## config.mk

```make
export PLATFORM = ihp-sg13g2
export DESIGN_NAME = gcd_drain
export DESIGN_NICKNAME = d
export VERILOG_FILES = /design/src/rtl/gcd_drain.sv
export SDC_FILE = /design/constraint.sdc
export NUM_CORES = 1
export LEC_CHECK = 0
export ABC_AREA = 0
export ABC_CLOCK_PERIOD_IN_PS = 4500
export BUFFER_PORTS_ARGS = -buffer_cell sg13g2_buf_4
export CAP_MARGIN = 40
export CORE_UTILIZATION = 62
export DETAILED_ROUTE_END_ITERATION = 7
export PLACE_DENSITY = 0.86
export SLEW_MARGIN = 10
export SYNTH_ARGS = -nofsm -noshare
export SYNTH_HDL_FRONTEND = slang
export SYNTH_SLANG_ARGS = --single-unit
```

## constraint.sdc

```tcl
create_clock -name Clk -period 4.5 [get_ports Clk]
set_input_delay 1.35 -clock Clk [delete_from_list [all_inputs] [get_ports Clk]]
set_output_delay 1.35 -clock Clk [all_outputs]
set_load 0.01 [all_outputs]
```

## src/rtl/gcd_drain.sv

```systemverilog
// Output stage after the last gcd pipeline stage: rebuilds |operand| << C, flags
// non-converged lanes, buffers results in a FIFO and stalls the pipeline when full.
module gcd_drain #(
  parameter  int unsigned DATA_WIDTH = 32,
  parameter  int unsigned DEPTH      = 4,
  localparam int unsigned ADDR_W     = $clog2(DEPTH)
) (
  input  logic                  Clk,
  input  logic                  Reset,
  input  logic                  In_valid,
  input  logic [DATA_WIDTH-1:0] Ain,
  input  logic [DATA_WIDTH-1:0] Bin,
  input  logic [DATA_WIDTH-1:0] Cin,
  output logic                  Pipe_en,
  output logic                  Out_valid,
  input  logic                  Out_ready,
  output logic [DATA_WIDTH-1:0] Gcd,
  output logic                  Gcd_err,
  output logic [ADDR_W:0]       Count
);

  localparam int unsigned      ENTRY_W = DATA_WIDTH + 1;
  localparam logic [ADDR_W:0]  FULL_L  = (ADDR_W+1)'(DEPTH);
  localparam logic [DATA_WIDTH-1:0] DW_L = DATA_WIDTH'(DATA_WIDTH);

  logic [ENTRY_W-1:0]    mem_q [DEPTH];
  logic [ADDR_W-1:0]     wr_ptr_q, wr_ptr_d;
  logic [ADDR_W-1:0]     rd_ptr_q, rd_ptr_d;
  logic [ADDR_W:0]       count_q, count_d;

  logic [DATA_WIDTH-1:0] sel;
  logic [DATA_WIDTH-1:0] mag;
  logic [DATA_WIDTH-1:0] value;
  logic                  err;
  logic                  wr_en;
  logic                  rd_en;

  // Result reconstruction; a zero A means B carries the surviving odd factor.
  always_comb begin
    sel   = (Ain == '0) ? Bin : Ain;
    mag   = sel[DATA_WIDTH-1] ? -sel : sel;
    value = (Cin >= DW_L) ? '0 : (mag << Cin);
    err   = !((Ain == Bin) || (Ain == '0) || (Bin == '0));
  end

  // Flow control depends on registered occupancy only.
  assign Pipe_en   = (count_q != FULL_L);
  assign Out_valid = (count_q != '0);
  assign wr_en     = In_valid && Pipe_en;
  assign rd_en     = Out_valid && Out_ready;

  assign Gcd     = mem_q[rd_ptr_q][DATA_WIDTH-1:0];
  assign Gcd_err = mem_q[rd_ptr_q][DATA_WIDTH];
  assign Count   = count_q;

  always_comb begin
    wr_ptr_d = wr_ptr_q + ADDR_W'(wr_en);
    rd_ptr_d = rd_ptr_q + ADDR_W'(rd_en);
    count_d  = count_q + (ADDR_W+1)'(wr_en) - (ADDR_W+1)'(rd_en);
  end

  always_ff @(posedge Clk or negedge Reset) begin
    if (!Reset) begin
      wr_ptr_q <= '0;
      rd_ptr_q <= '0;
      count_q  <= '0;
    end else begin
      wr_ptr_q <= wr_ptr_d;
      rd_ptr_q <= rd_ptr_d;
      count_q  <= count_d;
    end
  end

  // Storage is cleared on reset so the idle head reads as zero.
  always_ff @(posedge Clk or negedge Reset) begin
    if (!Reset) begin
      for (int i = 0; i < DEPTH; i++) mem_q[i] <= '0;
    end else if (wr_en) begin
      mem_q[wr_ptr_q] <= {err, value};
    end
  end

endmodule

```

After elaboration in Yosys (flattened, before gate mapping)

Cells that the tools add are included.
Widths: inputs -> output; s select.

Input bits: 100
Flip-flop bits (word level): 139

Shift operators: 1
Muxes and demuxes: 9
Eq/ne operators: 2
Order comparisons: 4
Add/subtract/negate cells: 5
Bitwise logic cells: 2
Reductions and logical operators: 9

Operator list:

| operator            | count |
|---|---|
| $bwmux 132          | 1 |
| $mux 33             | 3 |
| $mux 32             | 3 |
| $bmux 33 s2         | 1 |
| $demux 33 s2        | 1 |
| $logic_not 32->1    | 2 |
| $eq 32x32->1        | 1 |
| $ge 32x6->1 const B | 1 |
| $neg 32->32         | 1 |
| $shl 32x32->32      | 1 |
| $ge 3x3->1 const B  | 2 |
| $not 2->3           | 2 |
| $add 2x1->2         | 2 |
| $add 3x1->3         | 1 |
| $logic_and 1x1->1   | 3 |
| $lt 3x1->1 const B  | 1 |
| $ne 3x3->1 const B  | 1 |
| $reduce_bool 3->1   | 1 |
| $sub 3x1->3         | 1 |
| $logic_or 1x1->1    | 2 |
| $logic_not 1->1     | 1 |

Depth between registers and ports, before layout

Gate-level depths: netlist of the first run.

Depth after elaboration: 7
Depth in mapped cells: 20

Worst setup path after synthesis of the first run

OpenSTA, ideal clock, no wires.

Path type: input to register
Start: input port Ain[3]
End: register mem_q[28] in the netlist's numbering
Cell stages on the path: 18
Setup slack: 960 ps
Buffers on the path: 7
Data required time: 4,370 ps
Arrival: 3,410 ps
Path through: buf_8 > nor4_1 > buf_4 > and4_1 > buf_8 > buf_4 > nand4_1 > a22oi_1 > xnor2_1 > a22oi_1 > buf_2 > mux2_1 > mux4_1 > buf_4 > and2_1 > or4_1 > buf_4 > o21ai_1

Longest elaborated chain between the ends: 7

Ends and longest elaborated chain:

| what                          | RTL line | text |
|---|---|---|
| start, declared               | 11       | `input logic [DATA_WIDTH-1:0] Ain,` |
| $logic_not 32->1              | 40       | `sel = (Ain == '0) ? Bin : Ain;` |
| $mux 32 (*)                   | 40       |  |
| $neg 32->32                   | 41       | `mag = sel[DATA_WIDTH-1] ? -sel : sel;` |
| $mux 32 (*)                   | 41       |  |
| $shl 32x32->32 (*)            | 42       | `value = (Cin >= DW_L) ? '0 : (mag << Cin);` |
| $mux 32 (*)                   | 42       |  |
| $bwmux 132 (*)                | 79       | `mem_q[wr_ptr_q] <= {err, value};` |
| end signal, assigned by index | 79       |  |
| end, declared                 | 26       | `logic [ENTRY_W-1:0] mem_q [DEPTH];` |

Mark *: on every way between the ends. The rest lies on a longest branch, timed or not.
A chain may end at the register's enable or synchronous reset.

Final worst setup path of the first run

Start: input port Ain[0]
End: register mem_q[20] in the netlist's numbering

Same word-level chain as after synthesis.

==> results of run 1 <==
-- routing by layer --
layer   part of all wire [%]  vias to the layer above  track usage (%)
Metal1                     -                     6222                -
Metal2                    45                     6548             38.4
Metal3                    44                     1045             24.4
Metal4                   9.4                       89            0.690
Metal5                   1.4                        -            0.346
-- synth_stat cells --
master,n
a21oi_2,5
buf_4,25
mux4_1,41
a21o_1,29
and3_1,16
buf_2,50
and3_2,1
buf_1,177
nor2b_1,7
xor2_1,10
nand3b_1,11
nand2b_1,27
nor2_1,101
nor4_1,31
or3_1,12
nor2_2,2
nor3_2,5
nand3_1,57
a221oi_1,66
a22oi_1,54
nor3_1,52
dfrbpq_1,139
inv_1,31
and2_1,42
buf_8,5
o21ai_1,174
nand2_1,206
and4_1,22
xnor2_1,50
or2_1,14
or4_1,10
mux2_1,35
buf_16,1
nor4_2,7
nand2_2,3
a21oi_1,67
nand4_1,61
-- flip-flops by register name, indices dropped and copies added (netlist names) --
name and flops:
mem_q 132, Count 3, rd_ptr_q 2, wr_ptr_q 2
-- cells by family after synthesis --
kind of cell              after synthesis  share of synthesized area [%]
DFF                                   139                           29.9
and+or+nand+nor                       687                           27.6
muxes                                  76                           9.65
buffers and inverters                 289                           10.7
AOI/OAI and AO/OA                     395                           18.3
xor gates and xnor gates               60                           3.82
-- stage by stage --
stage | hold slack (ns) | power, mW | cell area [µm²]
after floorplan | 0.262 | 3.01 | 22800
after global placement | 0.271 | 3.38 | 23700
after detailed placement | 0.275 | 3.42 | 23700
after CTS | 0.285 | 4.96 | 25300
after global routing | 0.294 | 5.12 | 25300
final | 0.284 | 4.97 | 25300
-- report_power, final --
group | total, mW | internal [mW] | switching [mW]
combinational | 1.29 | 0.671 | 0.616
sequential | 2.17 | 2.04 | 0.125
clock | 1.52 | 1.06 | 0.461
-- worst reg2reg max path: cells and delay by family, from the launching register on --
| family | cells | stage delay, ns |
|---|---|---|
| muxes | 1 | 0.18 |
| DFF | 1 | 0.26 |
| and+or+nand+nor | 5 | 0.68 |
| buffers and inverters | 3 | 0.58 |
-- worst paths after layout --
kind	startpoint	end	slack [ns]	depth (start not counted)
min in group asynchronous	Reset	Count[2]	1.19	1
worst min register to register	mem_q[51]	mem_q[51]	0.28	2
worst min-delay path	mem_q[51]	mem_q[51]	0.28	2
worst max-delay path	Ain[0]	mem_q[20]	0.54	15
worst max register to register	Count[0]	mem_q[42]	2.67	9
max in group asynchronous	Reset	mem_q[6]	2.47	4
-- placed cells by master (no fill, tap or decap), types with 50 or more instances in the layout --
cell and instances:
buf_1 162, nor3_1 52, nand3_1 57, a21oi_1 67
buf_4 137, a22oi_1 54, nor2_1 101, xnor2_1 50
nand2_1 206, o21ai_1 174, dfrbpq_1 139, nand4_1 61
a221oi_1 66
-- final cells by class --
class / count / area (µm²) / area share (%)
Clock inverter: 11 / 59.9 / 0.237
Sequential cell: 139 / 6810 / 26.9
Inverter: 31 / 169 / 0.668
Timing Repair Buffer: 302 / 3190 / 12.6
Multi-Input combinational cell: 1218 / 13500 / 53.6
Clock buffer: 49 / 1500 / 5.95
==> flow_summary_export.csv, run 1 <==
group,metric,value,unit
outcome,outcome,"finished, violations left",
outcome,failed_checks,"fanout limit",
power_and_ir_drop,powerDensity,197,nW/µm²
worst_setup_path,startpoint_type,"input port",
detailed_routing,vias_per_cell,7.95,
finish,nNetsFinal,1841,
worst_setup_path,critPathTopFamily,"simple AND/OR/NAND/NOR gates",
detailed_routing,drcViolationCount,0,
synth,ys_warn_count,1,
synth,synthCells,1646,
placed_design,dp_worst_setup_slack,0.329,ns
cts,path_clk_slew,0.02,ns
die,ios,138,
placed_design,io_buffers,137,
detailed_routing,drtAntennaViolNets,0,
hold_path,hold_path_class,"flop to flop",
cts,clock_path_buffers,3,
global_routing,grt_max_degree,17,
detailed_routing,wl,61500,µm
global_routing,overflow,0,
cts,clkLatencyLatePin,0.38,ns
synth,synth_top_cells_by_area,"dfrbpq_1 (30%), o21ai_1 (6.9%), mux4_1 (6.9%)",
detailed_routing,dr.pass1.iters,7,
worst_setup_path,crit_arrival,4.18,ns
worst_setup_path,cp-end-kind,"flop",
worst_setup_path,cp_cell_sequence,"buf_4 -> nor3_1 -> and2_1 -> nand3_1 -> buf_1 -> nand2_1 -> buf_2 -> buf_1 -> and4_1 -> nor4_2 -> a221oi_1 -> a221oi_1 -> a21o_1 -> o21ai_1 -> o21ai_1",
timing,rsz0062_at_grt,"no",
timing,fin_crit_sh,88.0,%
synth,ys_types,37,
detailed_routing,metal2Wirelength,27800,µm
timing,fin_skew,0.0121,ns
power_and_ir_drop,vdd.ir_drop.worst,4.77,mV
synth,ys_ff_latch,139,
detailed_routing,wl_per_cell,35.1,µm
timing,final-max-slew-violation-count,0,
worst_setup_path,worst_path_largest_cell_delay,0.34,ns
timing,setup_viol,0,
detailed_routing,metal4WireLength,5790,µm
cts,numCtsBuffers,49,
placed_design,placedCellCount,1690,
placed_design,dp.final_hpwl,47400,µm
power_and_ir_drop,power_leakage,859,nW
finish,fill_cells,1635,
detailed_routing,drtIter0Drc,1662,
die,die_y,227,µm
finish,instances_no_fill,1750,
cts,h-tree-depth,5,
synth,ys_seq_area_share,29.9,%
global_routing,grt_usage,15.6,%
global_routing,antenna_found_initial,0,
timing,drv_fanout,1,
timing,fin_crit,3.96,ns
job,drv_cap,0,
finish,utilization,70.0,%
detailed_routing,vias,13904,
die,core_region_area,36100,µm²
die,dieArea,51400,µm²
detailed_routing,route.metal3.wl,27100,µm
finish,drive_above_1_share,12.1,%
synth,syn_area_per_cell,13.8,µm²
worst_setup_path,critical_path.slowest_cell,"nor3_1",
timing,worst_slack,0.541,ns
worst_setup_path,path_buf_inv,4,
synth,yosys.area.top_type,"dfrbpq_1",
cts,post_cts.repair.setup_buffers,0,
die,taps,0,
cts,cts_resized,0,
worst_setup_path,path_class,"input port to flop",
timing,max_slew.worst_pin.slew,0.509,ns
placed_design,place.gp.congestion,0.622,
finish,diodes,0,
worst_setup_path,crit_required,4.72,ns
cts,hold_buffers,0,
die,initial_utilization,63.1,%
timing,fin_setup_tns,0,ns
finish,area_growth,10.9,%
global_routing,grt_pass1_vias,13046,
synth,syn_area,22800,µm²
timing,fmax,253,MHz
worst_setup_path,crit_path_max_fanout,8,
cts,cts_tree,"done",
global_routing,grt_pass1_wl,93900,µm
synth,synth_top_area_share,29.9,%
cts,clock-sinks,139,
timing,max_slew_margin,79.7,%
synth,synth_nets,1746,
cts,cts_root_buf,"buf_8",
timing,finalHoldViolCount,0,
die,rows,50,
die,die_w,227,µm
(Power assumes the default switching activity.)
==> run 2, diff against run 1 <==
Settings changed: CORE_UTILIZATION 62 to 41, GPL_ROUTABILITY_DRIVEN from default to 0, PLACE_DENSITY 0.86 to 0.61.
==> flow_summary_export.csv, run 2 (synthesis results as in run 1) <==
group,metric,value,unit
power_and_ir_drop,power.internal,3.78,mW
finish,top_register,"mem_q",
power_and_ir_drop,power,4.94,mW
cts,cts_resized,0,
timing,max_slew_margin,82.3,%
die,rows,61,
timing,max_slew.worst_pin.slew,0.445,ns
die,ios,138,
placed_design,placed_area,23900,µm²
power_and_ir_drop,switchingPower,1.16,mW
detailed_routing,wl_per_cell,35.4,µm
power_and_ir_drop,seqPwrFrac,43.6,%
detailed_routing,wl,62900,µm
worst_setup_path,path_buf_inv,3,
cts,post_cts.repair.setup_buffers,0,
power_and_ir_drop,switching_share,23.5,%
finish,layout_commonest_cell,"nand2_1",
timing,fin_setup_tns,0,ns
cts,clock_path_buffers,3,
power_and_ir_drop,powerDensity,194,nW/µm²
global_routing,grt_max_degree,17,
timing,fmax,257,MHz
finish,nNetsFinal,1868,
worst_setup_path,critPathTopFamily,"simple AND/OR/NAND/NOR gates",
global_routing,overflow,0,
finish,largest_reg_flops,132,
detailed_routing,route.metal3.wl,30300,µm
finish,diodes,0,
timing,setup_viol,0,
detailed_routing,drtAntennaViolNets,0,
detailed_routing,vias_per_cell,7.36,
cts,clock-sinks,139,
timing,drv_fanout,1,
cts,cts_tree,"done",
cts,hold_buffers,0,
power_and_ir_drop,power_leakage,1930,nW
die,core_region_area,54200,µm²
outcome,failed_checks,"fanout limit",
worst_setup_path,crit_arrival,4.12,ns
die,die_w,271,µm
global_routing,grt_pass1_wl,94800,µm
cts,h-tree-depth,5,
timing,fin_crit,3.88,ns
placed_design,dp.final_hpwl,51700,µm
worst_setup_path,cp_cell_sequence,"buf_4 -> nor4_2 -> and2_1 -> buf_1 -> buf_1 -> nand4_1 -> a221oi_1 -> nand4_1 -> and3_1 -> a21o_1 -> o21ai_1 -> nand2_2 -> o21ai_1",
hold_path,hold_path_class,"flop to flop",
worst_setup_path,critical_path.slowest_cell,"nand4_1",
finish,drive_above_1_share,12.2,%
worst_setup_path,path_class,"input port to flop",
worst_setup_path,cp-end-kind,"flop",
placed_design,io_buffers,137,
timing,whs,0.281,ns
finish,layout_common_cells,"nand2_1 (206), buf_1 (185), o21ai_1 (174), dfrbpq_1 (139), buf_4 (138)",
worst_setup_path,startpoint_type,"input port",
detailed_routing,vias,13082,
detailed_routing,metal4WireLength,3430,µm
timing,rsz0062_at_grt,"no",
outcome,outcome,"finished, violations left",
die,taps,0,
finish,final_area,25500,µm²
die,die_y,271,µm
detailed_routing,dr.pass1.iters,5,
finish,area_growth,11.9,%
detailed_routing,metal2Wirelength,28900,µm
global_routing,antenna_found_initial,0,
worst_setup_path,crit_path_max_fanout,8,
power_and_ir_drop,comb_power_share,25.7,%
timing,final-max-slew-violation-count,0,
timing,fin_skew,0.00860,ns
global_routing,grt_usage,11.1,%
timing,finalHoldViolCount,0,
power_and_ir_drop,vdd.ir_drop.worst,4.40,mV
job,drv_cap,0,
die,dieArea,73300,µm²
die,initial_utilization,42.0,%
detailed_routing,drcViolationCount,0,
detailed_routing,drtIter0Drc,1070,
cts,path_clk_slew,0.02,ns
global_routing,grt_pass1_vias,13058,
worst_setup_path,worst_path_largest_cell_delay,0.33,ns
timing,fin_crit_sh,86.3,%
cts,clkLatencyLatePin,0.37,ns
power_and_ir_drop,clock_power_share,30.7,%
cts,numCtsBuffers,49,
worst_setup_path,crit_required,4.73,ns
cts,cts_root_buf,"buf_8",
run 2: changes by cell type in the layout (fill, tap and decap cells not counted), sizes merged:
| cell | delta |
|---|---|
| buf | +27 |
run 2: area by class of cell:
type                       count  area, µm²
timing repair buffer         329       3400
clock buffer                  49       1500
clock inverter                11       59.9
multi-input combinational   1218      13500
sequential                   139       6810
inverter                      31        169
fill                        3278      28800
run 2: metal layers:
metal   share of wire, %  vias to the layer above  global-route usage [%]
Metal5              0.43                        -                  0.0425
Metal4               5.4                       25                   0.234
Metal3                48                      540                    19.4
Metal2                46                     6240                    25.2
Metal1                 -                     6277                       -
run 2: power groups by stage:
stage / Combinational, mW / Sequential, mW / Clock [mW]
floorplan: 0.905 / 2.11 / 0
global placement: 1.26 / 2.16 / 0
detailed placement: 1.27 / 2.17 / 0
CTS: 1.27 / 2.15 / 1.53
global route: 1.37 / 2.17 / 1.59
finish: 1.27 / 2.15 / 1.52
run 2: final timing paths:
kind                                start    endpoint  slack (ns)  depth (start not counted)
worst max-delay path              Ain[20]   mem_q[10]        0.62                         13
worst min-delay path            mem_q[93]   mem_q[93]        0.28                          2
worst max register to register   Count[0]   mem_q[88]        2.56                         11
worst min register to register  mem_q[93]   mem_q[93]        0.28                          2
max in group asynchronous           Reset  mem_q[115]        2.31                          5
min in group asynchronous           Reset    Count[1]        1.19                          1
run 2: stage by stage:
stage	cells	worst slack, ns	util (%)
detailed placement	1717	0.373	44.1
CTS	1777	0.732	47.0
global placement	1717	0.401	44.1
floorplan	1646	0.960	-
finish	1777	0.616	47.0
global route	1777	0.447	47.0
run 2: worst min-delay path, cell delays in order, from the launching register on:
cell and delay, ns:
dfrbpq_1 0.17, nand2_1 0.04, o21ai_1 0.04
==> run 3, diff against run 2 <==
==> constraint.sdc (replaced) <==
create_clock -name Clk -period 4.5 [get_ports Clk]
set_input_delay 0.45 -clock Clk [delete_from_list [all_inputs] [get_ports Clk]]
set_output_delay 0.45 -clock Clk [all_outputs]
set_load 0.01 [all_outputs]
==> flow_summary_export.csv, run 3 (synthesis results as in run 1) <==
group,metric,value,unit
global_routing,antenna_found_initial,0,
finish,layout_commonest_cell,"nand2_1",
finish,drive_above_1_share,12.0,%
cts,path_clk_slew,0.02,ns
power_and_ir_drop,power_leakage,1940,nW
detailed_routing,dr.pass1.iters,5,
die,taps,0,
worst_setup_path,critPathTopFamily,"simple AND/OR/NAND/NOR gates",
placed_design,placedCellCount,1686,
global_routing,grt_pass1_vias,13042,
placed_design,dp_worst_setup_slack,0.785,ns
timing,whs,0.271,ns
detailed_routing,drcViolationCount,0,
detailed_routing,drtIter0Drc,1184,
power_and_ir_drop,vdd.ir_drop.worst,3.82,mV
worst_setup_path,r2r_cells,10,
finish,area_growth,10.8,%
timing,rsz0062_at_grt,"no",
worst_setup_path,crit_arrival,3.72,ns
outcome,failed_checks,"fanout limit",
timing,fin_skew,0.0150,ns
worst_setup_path,crit_path_max_fanout,8,
timing,drv_fanout,1,
power_and_ir_drop,seqPwrFrac,43.9,%
detailed_routing,metal4WireLength,2970,µm
detailed_routing,vias_per_cell,7.42,
cts,clkLatencyLatePin,0.37,ns
hold_path,hold_path_class,"input port to asynchronous set/reset pin",
outcome,outcome,"finished, violations left",
global_routing,grt_usage,11.0,%
cts,post_cts.repair.setup_buffers,0,
power_and_ir_drop,comb_power_share,25.6,%
global_routing,grt_pass1_wl,94600,µm
cts,cts_tree,"done",
timing,worst_slack,0.995,ns
power_and_ir_drop,switching_share,23.3,%
worst_setup_path,crit_required,4.72,ns
global_routing,overflow,0,
finish,fill_cells,3300,
worst_setup_path,startpoint_type,"input port",
die,die_y,271,µm
timing,fmax,285,MHz
worst_setup_path,cp_cell_sequence,"buf_4 -> nor4_1 -> and4_1 -> buf_1 -> buf_1 -> buf_1 -> buf_1 -> nand4_1 -> a22oi_1 -> xnor2_1 -> a22oi_1 -> mux2_1 -> a221oi_1 -> or3_1 -> o21ai_1 -> o21ai_1",
timing,fin_crit_sh,77.9,%
detailed_routing,wl,62200,µm
cts,h-tree-depth,5,
worst_setup_path,cp-end-kind,"flop",
timing,max_slew.worst_pin.slew,0.536,ns
power_and_ir_drop,clock_power_share,30.6,%
timing,fin_crit,3.50,ns
global_routing,grt_max_degree,17,
worst_setup_path,crit-reg2reg-launch,"Count[0]",
cts,numCtsBuffers,49,
die,dieArea,73300,µm²
worst_setup_path,path_class,"input port to flop",
detailed_routing,route.metal3.wl,30100,µm
worst_setup_path,cpMostUsedCell,"buf_1",
cts,clock-sinks,139,
worst_setup_path,r2r_setup_slack,2.39,ns
worst_setup_path,r2r-end,"mem_q[116]",
placed_design,dp.final_hpwl,51400,µm
job,drv_cap,0,
finish,largest_reg_flops,132,
finish,nNetsFinal,1837,
die,core_region_area,54200,µm²
detailed_routing,wl_per_cell,35.6,µm
timing,fin_setup_tns,0,ns
finish,top_register,"mem_q",
timing,max_slew_margin,78.6,%
worst_setup_path,worst_path_largest_cell_delay,0.43,ns
timing,setup_viol,0,
detailed_routing,vias,12964,
detailed_routing,drtAntennaViolNets,0,
finish,layout_common_cells,"nand2_1 (206), o21ai_1 (174), buf_1 (161), dfrbpq_1 (139), buf_4 (137)",
worst_setup_path,critical_path.slowest_cell,"nor4_1",
cts,clock_path_buffers,3,
power_and_ir_drop,switchingPower,1.15,mW
die,die_w,271,µm
worst_setup_path,path_buf_inv,5,
power_and_ir_drop,powerDensity,195,nW/µm²
die,initial_utilization,42.0,%
finish,diodes,0,
timing,finalHoldViolCount,0,
placed_design,io_buffers,137,
cts,hold_buffers,0,
die,rows,61,
timing,final-max-slew-violation-count,0,
detailed_routing,metal2Wirelength,29000,µm
cts,cts_root_buf,"buf_8",
power_and_ir_drop,power.internal,3.77,mW
cts,cts_resized,0,
die,ios,138,
finish,utilization,46.5,%
finish,instances_no_fill,1746,
-- run 3: changes by cell type in the layout (fill, tap and decap cells not counted), sizes merged --
| cell | before | now |
|---|---|---|
| buf | 378 | 347 |
-- run 3: power groups by stage --
| stage | registers [mW] | logic, mW | clock network, mW |
|---|---|---|---|
| after floorplan | 2.11 | 0.905 | 0 |
| after global placement | 2.17 | 1.25 | 0 |
| after detailed placement | 2.17 | 1.26 | 0 |
| after CTS | 2.16 | 1.27 | 1.51 |
| after global routing | 2.18 | 1.36 | 1.58 |
| final | 2.16 | 1.26 | 1.51 |
-- run 3: worst register-to-register path: cells and delay by family (launching register included) --
| kind | cells | stage delay [ns] |
|---|---|---|
| AOI/OAI and AO/OA | 1 | 0.12 |
| buffers and inverters | 4 | 0.76 |
| DFF | 1 | 0.26 |
| and+or+nand+nor | 5 | 0.83 |
-- run 3: cell type report --
type                    count  area (µm²)  share of cell area [%]
clock buffers              49        1500                    5.96
clock inverters            11        59.9                   0.237
inverters                  31         169                   0.669
multi-input cells        1218       13500                    53.6
flip-flops and latches    139        6810                    27.0
repair buffers            298        3160                    12.5
-- run 3: through the flow --
step	area [µm²]	power [mW]
floorplan	22800	3.01
global placement	23700	3.42
detailed placement	23700	3.44
CTS	25200	4.94
global route	25200	5.12
finish	25200	4.92
-- run 3: worst max-delay path by stage --
stage,startpoint,to,slack (ns),cells after the start
final,Ain[3],mem_q[90],1.0,16
after global routing,Ain[3],mem_q[57],0.76,16
after CTS,Ain[3],mem_q[90],1.15,16
after detailed placement,Ain[3],mem_q[90],0.79,16
after global placement,Ain[3],mem_q[126],0.82,16
after floorplan,Ain[3],mem_q[28],1.86,18
-- run 3: routing by layer --
| layer | part of all wire (%) | GRT usage [%] |
|---|---|---|
| Metal5 | 0.29 | 0.0189 |
| Metal4 | 4.8 | 0.258 |
| Metal3 | 48 | 19.3 |
| Metal2 | 47 | 25.1 |
